`config.mk`:
```
export PLATFORM = ihp-sg13g2
export DESIGN_NAME = lsu_mem_sequencer
export DESIGN_NICKNAME = d
export VERILOG_FILES = /design/src/rtl/lsu_mem_sequencer.sv
export SDC_FILE = /design/constraint.sdc
export NUM_CORES = 1
export LEC_CHECK = 0
export ABC_AREA = 0
export ABC_CLOCK_PERIOD_IN_PS = 2900
export BUFFER_PORTS_ARGS = -buffer_cell sg13g2_buf_4
export CORE_MARGIN = 24
export CORE_UTILIZATION = 48
export CTS_BUF_LIST = sg13g2_buf_16
export DETAILED_ROUTE_END_ITERATION = 10
export GPL_ROUTABILITY_DRIVEN = 0
export PLACE_DENSITY = 0.79
export SLEW_MARGIN = 0
export SYNTH_ARGS = -nofsm -noshare
export SYNTH_HDL_FRONTEND = slang
export SYNTH_SLANG_ARGS = --single-unit
export TNS_END_PERCENT = 100
```
`constraint.sdc`:
```
create_clock -name CLK -period 2.9 [get_ports CLK]
set_input_delay 0.87 -clock CLK [delete_from_list [all_inputs] [get_ports CLK]]
set_output_delay 0.87 -clock CLK [all_outputs]
set_load 0.05 [all_outputs]
```
`src/rtl/lsu_mem_sequencer.sv`:
```
// Load/store sequencer between the memory stage and a byte-addressed data memory.
// Aligned accesses take one beat; misaligned ones are split into byte beats or rejected.
//
// state | meaning
// IDLE  | waiting for a request, req_ready high
// BEAT  | driving one memory beat per cycle, beat index idx_q
// RESP  | one-cycle response pulse, then back to IDLE
module lsu_mem_sequencer #(
    parameter logic SPLIT_EN = 1'b1
) (
    input  logic        CLK,
    input  logic        RST,
    input  logic        req_valid,
    output logic        req_ready,
    input  logic        req_write,
    input  logic [1:0]  req_size,
    input  logic        req_signed,
    input  logic [31:0] req_addr,
    input  logic [31:0] req_wdata,
    output logic        resp_valid,
    output logic [31:0] resp_rdata,
    output logic        resp_err,
    output logic [31:0] mem_addr,
    output logic [1:0]  mem_size,
    output logic        mem_sign,
    output logic [31:0] mem_wdata,
    output logic        mem_wen,
    input  logic [31:0] mem_rdata
);

    typedef enum logic [1:0] {S_IDLE, S_BEAT, S_RESP} state_t;

    state_t      state_q, state_d;
    logic [31:0] addr_q;
    logic [1:0]  size_q;
    logic        sign_q;
    logic        write_q;
    logic [31:0] wdata_q;
    logic        split_q;
    logic        err_q;
    logic [1:0]  idx_q;
    logic [1:0]  last_q;
    logic [31:0] rdata_q;

    logic        misaligned;
    logic        accept;
    logic [31:0] wdata_sh;
    logic [31:0] load_result;

    assign misaligned = ((req_size == 2'b01) && req_addr[0]) ||
                        (req_size[1] && (req_addr[1:0] != 2'b00));
    assign accept     = req_valid && (state_q == S_IDLE);
    assign wdata_sh   = wdata_q >> {idx_q, 3'b000};

    // Split halfword loads are extended here; aligned loads were already extended by the memory.
    always_comb begin
        load_result = rdata_q;
        if (split_q && (size_q == 2'b01)) begin
            load_result = {{16{sign_q & rdata_q[15]}}, rdata_q[15:0]};
        end
    end

    always_comb begin
        state_d    = state_q;
        req_ready  = 1'b0;
        resp_valid = 1'b0;
        resp_err   = 1'b0;
        resp_rdata = 32'h0;
        mem_addr   = 32'h0;
        mem_size   = 2'b00;
        mem_sign   = 1'b0;
        mem_wdata  = 32'h0;
        mem_wen    = 1'b1;
        case (state_q)
            S_IDLE: begin
                req_ready = 1'b1;
                if (req_valid) begin
                    if (misaligned && (SPLIT_EN == 1'b0)) begin
                        state_d = S_RESP;
                    end else begin
                        state_d = S_BEAT;
                    end
                end
            end
            S_BEAT: begin
                mem_wen = ~write_q;
                if (split_q) begin
                    mem_addr  = addr_q + {30'h0, idx_q};
                    mem_wdata = {24'h0, wdata_sh[7:0]};
                end else begin
                    mem_addr  = addr_q;
                    mem_size  = size_q;
                    mem_sign  = sign_q;
                    mem_wdata = wdata_q;
                end
                if (idx_q == last_q) begin
                    state_d = S_RESP;
                end
            end
            S_RESP: begin
                resp_valid = 1'b1;
                resp_err   = err_q;
                if (!write_q && !err_q) begin
                    resp_rdata = load_result;
                end
                state_d = S_IDLE;
            end
            default: state_d = S_IDLE;
        endcase
    end

    always_ff @(posedge CLK or posedge RST) begin
        if (RST) begin
            state_q <= S_IDLE;
            addr_q  <= 32'h0;
            size_q  <= 2'b00;
            sign_q  <= 1'b0;
            write_q <= 1'b0;
            wdata_q <= 32'h0;
            split_q <= 1'b0;
            err_q   <= 1'b0;
            idx_q   <= 2'd0;
            last_q  <= 2'd0;
            rdata_q <= 32'h0;
        end else begin
            state_q <= state_d;
            if (accept) begin
                addr_q  <= req_addr;
                size_q  <= req_size;
                sign_q  <= req_signed;
                write_q <= req_write;
                wdata_q <= req_wdata;
                split_q <= misaligned && (SPLIT_EN == 1'b1);
                err_q   <= misaligned && (SPLIT_EN == 1'b0);
                idx_q   <= 2'd0;
                rdata_q <= 32'h0;
                if (!misaligned) begin
                    last_q <= 2'd0;
                end else if (req_size == 2'b01) begin
                    last_q <= 2'd1;
                end else begin
                    last_q <= 2'd3;
                end
            end else if (state_q == S_BEAT) begin
                idx_q <= idx_q + 2'd1;
                if (!write_q) begin
                    if (split_q) begin
                        rdata_q[{idx_q, 3'b000} +: 8] <= mem_rdata[7:0];
                    end else begin
                        rdata_q <= mem_rdata;
                    end
                end
            end
        end
    end

endmodule
```
# Word level (Yosys, flattened, before mapping)
# Cells that the tools add are included.
# word_totals
ff_bits	107
in_bits	103
output_inout_bits	103
word_cells	62
# op_classes
addsub	3
eq_ne	8
n_shift	3
n_mux	26
bitwise	2
reduce_logical	10
# ops
operator	n
two-way mux 32 bit	11
adder 32 x 2 -> 32 bit	1
bitwise mux 32 bit	1
variable shift 8 x 7 -> 32 bit, first input constant	1
indexed part select 8 x 7 -> 32 bit	1
>> shifter 32 x 5 -> 8 bit	1
two-way mux 2 bit	8
negation 5 -> 7 bit	1
== test 2 x 1 -> 1 bit, second input constant	3
two-way mux 1 bit	5
logical AND 1 bit	4
inequality test 2 bit, second input constant	2
case mux 2 bit (2 select lines)	1
AND reduction 2 bit	2
nonzero test 2 bit	2
adder 2 x 1 -> 2 bit, second input constant	1
== test 2 bit	1
== test 2 bit, second input constant	1
logical NOT 2 bit	1
inequality test 2 x 1 -> 1 bit, second input constant	1
AND 1 bit	1
logical OR 1 bit	1
inverter 1 bit	1

# Longest topological paths before layout
# Gate-level depths: netlist (run 1).
# logic_depth
ltp_word	7
depth_mapped	8

# Worst setup path after synthesis (run 1)
# Ideal clock, no wire load.
# synth_timing
path_type	flip-flop to output port
start	reg addr_q[10]
end	out mem_addr[30]
t_arrival_ps	1412
slack_ps	618
stages_incl_launch_ff	7
path_buffers	1
cell_sequence	dfrbpq_1 nand4_1 nor4_2 nand4_1 buf_4 or3_1 a21oi_1
# synth_via
elab_chain_len	3
# synth_lines
element	line	source
start: declaration	34	logic [31:0] addr_q;
start signal: assignment	128	addr_q <= req_addr;
adder 32 x 2 -> 32 bit	88	mem_addr = addr_q + {30'h0, idx_q};
two-way mux 32 bit	87	if (split_q) begin
two-way mux 32 bit	74	case (state_q)
end: declaration	23	output logic [31:0] mem_addr,
# Every way passes these cells.

# Worst setup path after layout (run 1)
# layout_timing
start	reg addr_q[4]
end	out mem_addr[20]
# Same word-level chain as after synthesis.

==> impl_metrics.py, run 1 <==
metrics = {
    "floorplanning": {
        "well_tap_count": 0,
        "chipHeight_um": 197,
        "core_area_um2": 21400,
        "floorplan_row_count": 38,
        "design.portCount": 206,
        "start_util_pct": 50.0,
        "floorplan.die_area_um2": 39000,
        "floorplan.die.width_um": 197,
    },
    "clocking": {
        "clock_tree.root_cell": "sg13g2_buf_16",
        "cts_htree_levels": 4,
        "cts.sinks": 106,
        "worst_path_clk_slew_ps": 30,
        "post_cts_resized": 0,
        "cts_hold_repair.buffers": 0,
        "worst_skew_pair.late_latency_ps": 210,
        "post_cts.repair.setup_buffers": 0,
        "cts-root-to-sink-buffers": 2,
        "cts_tree": "built",
        "tritoncts.num_buffers": 17,
    },
    "detailed_routing": {
        "detail_route.iter0.violations": 351,
        "drt_drc_violations_left": 0,
        "vias_per_cell": 6.17,
        "drtPass1Iterations": 4,
        "via_count": 5421,
        "drt.antenna.violating_nets": 0,
        "route.detailed.wl_per_inst_um": 32.0,
        "totalWireLength_um": 28100,
    },
    "worst_setup_path": {
        "cp_slowest_stage_delay_ps": 310,
        "timing_worst_setup_path_type": "register to output pin",
        "timing.critical_path.slowest_stage_cell": "sg13g2_nand4_1",
        "path_max_fanout": 8,
        "reg2reg_slack_ps": 1200,
        "worst_setup_path_end_kind": "output pin",
        "critical_path.startpoint_type": "register",
        "worst-endpoint-arrival_ps": 1710,
        "worst_path_required_time_ps": 2030,
        "crit_path_cell_trace": "nand3_1 -> nor3_2 -> buf_1 -> nand4_1 -> or3_1 -> a21oi_1 -> buf_4",
    },
    "synth": {
        "syn_warnings": 1,
        "synth.avg_cell_area_um2": 17.2,
        "number_of_library_cell_types_mapped_by_synthesis": 29,
        "synth.yosys.seq_area_share_pct": 48.5,
        "synthesis.instances": 624,
        "syn-cell-area_um2": 10700,
        "synth_nets": 727,
        "synth-seq-cells": 106,
    },
    "timing": {
        "setup_viol": 0,
        "fin_worst_skew_ps": 5.40,
        "relSlewSlack_pct": 79.3,
        "number_of_max_fanout_violations_in_the_final_report": 1,
        "rsz0062_at_grt": "false",
        "worstMarginPinSlew_ps": 518,
        "layout_worst_path_cycle_share_pct": 89.1,
        "worst_slack_setup_final_ps": 316,
        "post-route-min-period_ps": 2580,
        "setup_total_negative_slack_ps": 0,
        "report.final.hold_viol_count": 0,
        "slew_viol_final": 0,
        "fmax_mhz": 387,
    },
    "layout": {
        "layout.filler_cells": 1018,
        "post-route-util_pct": 68.3,
        "syn2layout_area_growth_pct": 36.7,
        "drive_above_1_share_pct": 26.1,
        "layout_commonest_cell": "sg13g2_buf_4",
        "antenna-diode-count": 0,
        "mostFrequentLayoutCells": "sg13g2_buf_4, sg13g2_dfrbpq_1, sg13g2_buf_1",
        "multiInputGateArea_um2": 4990,
        "ff_latch_area_um2": 5190,
        "final_net_count": 977,
    },
    "status": {
        "run_status": "complete, but fails checks",
        "violations_in_the_final_reports": "fanout limit",
    },
    "grt": {
        "grt_max_degree": 17,
        "first_pass_grt_wire_length_um": 42100,
        "via_count_of_the_first_global_routing_pass": 5609,
        "grtUsageTotal_pct": 9.56,
        "congestion_overflow_gr": 0,
        "antenna_violations_before_repair": 0,
    },
    "job": {
        "maxcap_viol_count": 0,
    },
    "placement": {
        "placement.io_buffers": 204,
        "dpl_worst_slack_ps": 556,
        "post-dp-hpwl_um": 23500,
    },
    "worst_hold_path": {
        "hold_path_class": "register to register",
    },
    "power": {
        "max-vdd-ir-drop_v": 0.0110,
        "power_density_nw_per_um2": 558,
        "design_power_total_mw": 8.17,
        "p_leak_nw": 547,
    },
}
## metrics by stage
step	instance area (um^2)	instances	hold slack (ps)
2_1_floorplan	10700	624	270
3_3_place_gp	13800	855	282
3_5_place_dp	13800	855	289
4_1_cts	14600	878	296
5_1_grt	14600	878	315
6_report	14600	878	298
## critical path, delay by kind of cell, from the launching register on
family                 cells  cell delay (ps)
AND/OR/NAND/NOR            4              850
AO/OA/AOI/OAI              1               90
flip-flops                 1              220
buffers and inverters      2              340
## final timing paths
check | start | cells after the start | end
worst min register to register | rdata_q[7]$_DFFE_PP0P_ | 2 | rdata_q[7]$_DFFE_PP0P_
worst min-delay path | rdata_q[7]$_DFFE_PP0P_ | 2 | rdata_q[7]$_DFFE_PP0P_
worst max-delay path | addr_q[4]$_DFFE_PP0P_ | 7 | mem_addr[20]
max in group asynchronous | RST | 5 | addr_q[30]$_DFFE_PP0P_
min in group asynchronous | RST | 3 | addr_q[4]$_DFFE_PP0P_
worst max register to register | idx_q[1]$_DFFE_PP0P_ | 8 | rdata_q[16]$_DFFE_PP0P_
## layer usage
layer / GRT usage [%] / wire length [um] / up-vias
Metal3: 14.5 / 12000 / 157
Metal2: 24.4 / 15200 / 2505
Metal4: 0.430 / 932 / 0
Metal1: - / - / 2759
Metal5: 0 / 0 / -
## kinds of logic (layout without fill, tap and decap cells)
kind of cell	count (synthesis)	in the layout	share of synthesized area [%]
AND/OR/NAND/NOR	214	214	17.7
AO/OA/AOI/OAI	132	132	12.7
flip-flops	106	106	48.5
multiplexers	74	74	12.6
buffers and inverters	70	324	4.86
XOR/XNOR	27	27	3.66
other	1	1	0.0678
## area by class of cell
type                       instances  share of cell area [%]
multi-input combinational        447                    34.1
clock inverter                     6                   0.223
tie                                1                  0.0496
timing repair buffer             286                    24.3
clock buffer                      17                    5.27
inverter                          15                   0.558
sequential                       106                    35.5
## synth_stat cells, drive strengths merged
cell type    n  area share (%)
and4         1            0.14
inv         15            0.76
nand3       21             1.8
a21o        24             2.8
or3          7            0.83
nand2b       6            0.51
nor3        27             2.4
nand2       28             1.9
dfrbpq     106              48
a21oi       36             3.0
and3         1            0.12
a22oi       41             4.2
nor4         2            0.30
nor2        43             2.9
mux2        74              13
xor2        21             2.8
buf         55             4.1
or2          1           0.085
o21ai       31             2.6
and2        60             5.1
tielo        1           0.068
nor2b        6            0.51
nand4       11             1.1
xnor2        6            0.81
## sequential cells by signal (all words and copies together), names as in the netlist
signal and count:
write_q 1, size_q 2, sign_q 1, rdata_q 32
last_q 2, addr_q 32, wdata_q 32, state_q 2
idx_q 2
## where the power goes
part	switching (mW)	total (mW)	internal (mW)
clock	0.419	1.27	0.852
sequential	0.362	3.30	2.94
combinational	2.11	3.60	1.49
Power figures use the tool's default switching activity.
==> inputs of run 2 (changes only) <==
- CORE_UTILIZATION: 48 -> 35
- PLACE_DENSITY: 0.79 -> unset
==> run 2 against run 1 <==
Compared with the run above:
- the flow still finishes with violations (fanout limit)
- utilization decreased by 19 points
- critical path type unchanged
- largest cell class unchanged
- maximum frequency decreased by 3.7%
- non-clock buffer count increased by 5
==> impl_metrics.py, run 2 (synthesized netlist as in run 1, its figures left out) <==
metrics = {
    "detailed_routing": {
        "detail_route.iter0.violations": 256,
        "metal3WireLength_um": 13200,
        "drt.antenna.violating_nets": 0,
        "metal4_wirelength_um": 526,
        "drt_drc_violations_left": 0,
        "via_count": 5167,
        "route.detailed.wl_per_inst_um": 31.8,
        "vias_per_cell": 5.85,
        "totalWireLength_um": 28100,
        "metal2Wirelength_um": 14300,
        "drtPass1Iterations": 4,
    },
    "floorplanning": {
        "well_tap_count": 0,
        "floorplan.die_area_um2": 49700,
        "chipHeight_um": 223,
        "floorplan.die.width_um": 223,
        "design.portCount": 206,
        "floorplan_row_count": 45,
        "start_util_pct": 36.0,
        "core_area_um2": 29700,
    },
    "layout": {
        "stdcell_area_um2": 14700,
        "layout.filler_cells": 1732,
        "layout_commonest_cell": "sg13g2_buf_4",
        "finalNonFillerCells": 883,
        "drive_above_1_share_pct": 25.7,
        "biggestRegsByFlops": "addr_q (32), rdata_q (32), wdata_q (32)",
        "antenna-diode-count": 0,
        "multiInputGateArea_um2": 4990,
        "syn2layout_area_growth_pct": 37.0,
        "final_net_count": 982,
        "mostFrequentLayoutCells": "sg13g2_buf_4, sg13g2_dfrbpq_1, sg13g2_buf_1",
        "ff_latch_area_um2": 5190,
    },
    "worst_setup_path": {
        "critical_path.reg2reg.startpoint": "last_q[0]$_DFFE_PP0P_",
        "crit_path_cell_trace": "nand4_1 -> nor4_2 -> nand4_1 -> or3_1 -> a21oi_1 -> buf_4",
        "timing.reg2reg.worst_path_depth": 9,
        "timing_worst_setup_path_type": "register to output pin",
        "critical_path.startpoint_type": "register",
        "cp_slowest_stage_delay_ps": 370,
        "worst_setup_path_end_kind": "output pin",
        "reg2reg_slack_ps": 1260,
        "worst_path_required_time_ps": 2030,
        "worst-endpoint-arrival_ps": 1810,
        "timing.critical_path.slowest_stage_cell": "sg13g2_nand4_1",
        "timing.critical_path.mode_cell": "sg13g2_nand4_1",
        "path_max_fanout": 6,
        "r2r_end": "rdata_q[30]$_DFFE_PP0P_",
    },
    "worst_hold_path": {
        "hold_path_cell_cnt": 2,
        "hold-path-endpoint": "last_q[1]$_DFFE_PP0P_",
        "hold_path_class": "register to register",
        "hp-start": "last_q[1]$_DFFE_PP0P_",
    },
    "clocking": {
        "worst_path_clk_slew_ps": 30,
        "worst_skew_pair.late_latency_ps": 220,
        "post_cts_resized": 0,
        "tritoncts.num_buffers": 17,
        "cts_tree": "built",
        "cts.sinks": 106,
        "clock_tree.root_cell": "sg13g2_buf_16",
        "cts_htree_levels": 4,
        "cts-root-to-sink-buffers": 2,
    },
    "timing": {
        "report.final.hold_viol_count": 0,
        "fmax_mhz": 373,
        "relSlewSlack_pct": 80.8,
        "setup_viol": 0,
        "rsz0062_at_grt": "false",
        "fin_worst_skew_ps": 2.46,
        "layout_worst_path_cycle_share_pct": 92.6,
        "setup_total_negative_slack_ps": 0,
        "worst_slack_setup_final_ps": 216,
        "post-route-min-period_ps": 2680,
        "slew_viol_final": 0,
        "number_of_max_fanout_violations_in_the_final_report": 1,
        "worstMarginPinSlew_ps": 482,
    },
    "power": {
        "design_power_total_mw": 8.12,
        "p_leak_nw": 1050,
        "max-vdd-ir-drop_v": 0.00749,
        "power_density_nw_per_um2": 553,
    },
    "job": {
        "maxcap_viol_count": 0,
    },
    "placement": {
        "place_inst": 858,
        "post_dp_cell_area_um2": 13900,
        "placement.io_buffers": 204,
        "post-dp-hpwl_um": 23600,
        "dpl_worst_slack_ps": 364,
    },
    "grt": {
        "grt_max_degree": 17,
        "antenna_violations_before_repair": 0,
        "via_count_of_the_first_global_routing_pass": 5548,
        "first_pass_grt_wire_length_um": 40800,
        "congestion_overflow_gr": 0,
        "grtUsageTotal_pct": 7.51,
    },
    "status": {
        "run_status": "complete, but fails checks",
        "violations_in_the_final_reports": "fanout limit",
    },
}
==> run 2: cell types whose count changed in the layout (fill, tap and decap cells not counted) <==
cell / delta
sg13g2_buf_1: +7
sg13g2_buf_2: -2
==> run 2: metal layers <==
metal / vias up / share of wire, % / GRT usage [%]
Metal1: 2768 / - / -
Metal3: 75 / 47 / 12.8
Metal4: 0 / 1.9 / 0
Metal5: - / 0 / 0
Metal2: 2324 / 51 / 17.7
==> run 2: cell type report <==
cell class              count  share of cell area [%]
flip-flops and latches    106                    35.4
multi-input cells         447                    34.0
repair buffers            291                    24.5
clock buffers              17                    5.26
inverters                  15                   0.556
clock inverters             6                   0.223
tie cells                   1                  0.0495
==> run 2: worst max-delay path, delay by kind of cell, from the launching register on <==
family	cells	cell delay, ps
buffers and inverters	1	150
AND/OR/NAND/NOR	4	1140
AO/OA/AOI/OAI	1	90
flip-flops	1	210
==> run 2: how the worst max path moves through the flow <==
stage	startpoint	end	cells after the start
floorplan	RST	addr_q[0]$_DFFE_PP0P_	1
global placement	addr_q[10]$_DFFE_PP0P_	mem_addr[28]	7
detailed placement	addr_q[11]$_DFFE_PP0P_	mem_addr[28]	7
CTS	addr_q[11]$_DFFE_PP0P_	mem_addr[28]	7
global route	addr_q[8]$_DFFE_PP0P_	mem_addr[29]	8
finish	addr_q[10]$_DFFE_PP0P_	mem_addr[20]	6
==> run 2: repair_timing <==
action,in CTS,in global routing
setup endpoints to repair,0,4
setup buffers,0,2
hold buffers,0,0
==> run 2: report_power, final <==
group          switching [mW]  internal (mW)
clock network           0.426          0.852
registers               0.359           2.94
logic                    2.05           1.49
total                    2.83           5.28
==> run 2: stage by stage <==
step	util, %	hold WS [ps]
after floorplan	-	270
after global placement	46.6	280
after detailed placement	46.6	284
after CTS	49.3	292
after global routing	49.4	312
final	49.4	292
==> inputs of run 3 (changes only) <==
==> constraint.sdc (replaced) <==
create_clock -name CLK -period 2.9 [get_ports CLK]
set_input_delay 0.87 -clock CLK [delete_from_list [all_inputs] [get_ports CLK]]
set_output_delay 0.87 -clock CLK [all_outputs]
set_load 0.01 [all_outputs]
==> run 3 against run 2 <==
Compared with the run above:
- the run still ends with fanout limit unresolved
- sequential power is essentially flat
- critical path depth up 1
- count of clock-buffer cells in the layout is the same
- via count up 1.4%
- die area stayed put
==> impl_metrics.py, run 3 (synthesized netlist as in run 1, its figures left out) <==
metrics = {
    "layout": {
        "mostFrequentLayoutCells": "sg13g2_buf_4, sg13g2_dfrbpq_1, sg13g2_buf_1",
        "drive_above_1_share_pct": 26.2,
        "final_net_count": 978,
        "biggestRegsByFlops": "addr_q (32), rdata_q (32), wdata_q (32)",
        "layout_commonest_cell": "sg13g2_buf_4",
        "syn2layout_area_growth_pct": 36.8,
        "finalNonFillerCells": 879,
        "stdcell_area_um2": 14600,
        "antenna-diode-count": 0,
    },
    "clocking": {
        "cts-root-to-sink-buffers": 2,
        "cts_hold_repair.buffers": 0,
        "post_cts_resized": 0,
        "cts_tree": "built",
        "cts.sinks": 106,
        "worst_path_clk_slew_ps": 20,
        "cts_htree_levels": 4,
        "worst_skew_pair.late_latency_ps": 220,
        "tritoncts.num_buffers": 17,
        "clock_tree.root_cell": "sg13g2_buf_16",
        "post_cts.repair.setup_buffers": 0,
    },
    "detailed_routing": {
        "totalWireLength_um": 28200,
        "vias_per_cell": 5.96,
        "drt.antenna.violating_nets": 0,
        "route.detailed.wl_per_inst_um": 32.1,
        "via_count": 5237,
        "drt_drc_violations_left": 0,
        "drtPass1Iterations": 4,
        "detail_route.iter0.violations": 292,
    },
    "grt": {
        "congestion_overflow_gr": 0,
        "antenna_violations_before_repair": 0,
        "via_count_of_the_first_global_routing_pass": 5504,
        "first_pass_grt_wire_length_um": 41000,
        "grtUsageTotal_pct": 7.54,
        "grt_max_degree": 17,
    },
    "worst_setup_path": {
        "worst_setup_path_end_kind": "output pin",
        "worst_path_required_time_ps": 2030,
        "path_max_fanout": 7,
        "critical_path.startpoint_type": "register",
        "timing_worst_setup_path_type": "register to output pin",
        "reg2reg_slack_ps": 1200,
        "critical_path.reg2reg.startpoint": "state_q[1]$_DFFE_PP0P_",
        "timing.reg2reg.worst_path_depth": 8,
        "worst-endpoint-arrival_ps": 1790,
        "r2r_end": "rdata_q[25]$_DFFE_PP0P_",
    },
    "power": {
        "p_leak_nw": 1040,
        "power_density_nw_per_um2": 503,
        "max-vdd-ir-drop_v": 0.0129,
        "design_power_total_mw": 7.37,
    },
    "timing": {
        "number_of_max_fanout_violations_in_the_final_report": 1,
        "fin_worst_skew_ps": 2.93,
        "report.final.hold_viol_count": 0,
        "fin_hold_ws_ps": 290,
        "relSlewSlack_pct": 81.9,
        "slew_viol_final": 0,
        "setup_total_negative_slack_ps": 0,
        "worstMarginPinSlew_ps": 454,
        "post-route-min-period_ps": 2660,
        "layout_worst_path_cycle_share_pct": 91.6,
        "setup_viol": 0,
        "rsz0062_at_grt": "false",
        "fmax_mhz": 376,
    },
    "placement": {
        "post_dp_cell_area_um2": 13800,
        "placement.io_buffers": 204,
        "post-dp-hpwl_um": 23600,
        "place_inst": 856,
    },
    "worst_hold_path": {
        "hold-path-endpoint": "last_q[1]$_DFFE_PP0P_",
        "hold_path_class": "register to register",
        "hp-start": "last_q[1]$_DFFE_PP0P_",
        "hold_path_cell_cnt": 2,
    },
    "floorplanning": {
        "design.portCount": 206,
        "floorplan_row_count": 45,
        "start_util_pct": 36.0,
        "core_area_um2": 29700,
        "floorplan.die.width_um": 223,
        "floorplan.die_area_um2": 49700,
        "chipHeight_um": 223,
        "well_tap_count": 0,
    },
    "job": {
        "maxcap_viol_count": 0,
    },
    "status": {
        "run_status": "complete, but fails checks",
        "violations_in_the_final_reports": "fanout limit",
    },
}
-- run 3: cell types whose count changed in the layout (fill, tap and decap cells not counted), sizes merged --
cell	before	now
buf	308	304
-- run 3: layout make-up --
type                            instances  area (um^2)
Fill cell                            1781        15100
Multi-Input combinational cell        447         4990
Timing Repair Buffer                  287         3570
Clock buffer                           17          771
Sequential cell                       106         5190
Inverter                               15         81.6
Clock inverter                          6         32.7
Tie cell                                1         7.26
-- run 3: critical path, stage by stage, from the launching register on --
cell and delay, ps:
sg13g2_dfrbpq_1 210, sg13g2_nand4_1 230, sg13g2_nor4_2 200, sg13g2_nand4_1 380
sg13g2_buf_1 190, sg13g2_nor3_2 90, sg13g2_mux2_1 190, sg13g2_buf_4 80
-- run 3: how the worst max path moves through the flow --
stage	startpoint	cells after the start	slack [ps]	end
after CTS	addr_q[10]$_DFFE_PP0P_	7	200	mem_addr[31]
after floorplan	RST	1	0.3	addr_q[0]$_DFFE_PP0P_
after global routing	addr_q[10]$_DFFE_PP0P_	7	50	mem_addr[31]
after global placement	addr_q[10]$_DFFE_PP0P_	7	500	mem_addr[31]
after detailed placement	addr_q[10]$_DFFE_PP0P_	7	460	mem_addr[31]
final	addr_q[10]$_DFFE_PP0P_	7	240	mem_addr[31]
-- run 3: stage by stage --
| stage | util (%) | setup slack, ps |
|---|---|---|
| global placement | 46.6 | 504 |
| CTS | 49.3 | 198 |
| detailed placement | 46.6 | 456 |
| finish | 49.3 | 243 |
| floorplan | - | 0.306 |
| global route | 49.3 | 53.8 |
-- run 3: power by group --
part           internal (mW)  switching, mW
logic                   1.47           1.34
clock network          0.852          0.415
registers               2.94          0.356
-- run 3: routing by layer --
metal,global-route usage (%),wire length (um),vias up
Metal4,0,552,0
Metal3,12.6,13200,93
Metal2,18.1,14400,2372
Metal1,-,-,2772
Metal5,0,0,-
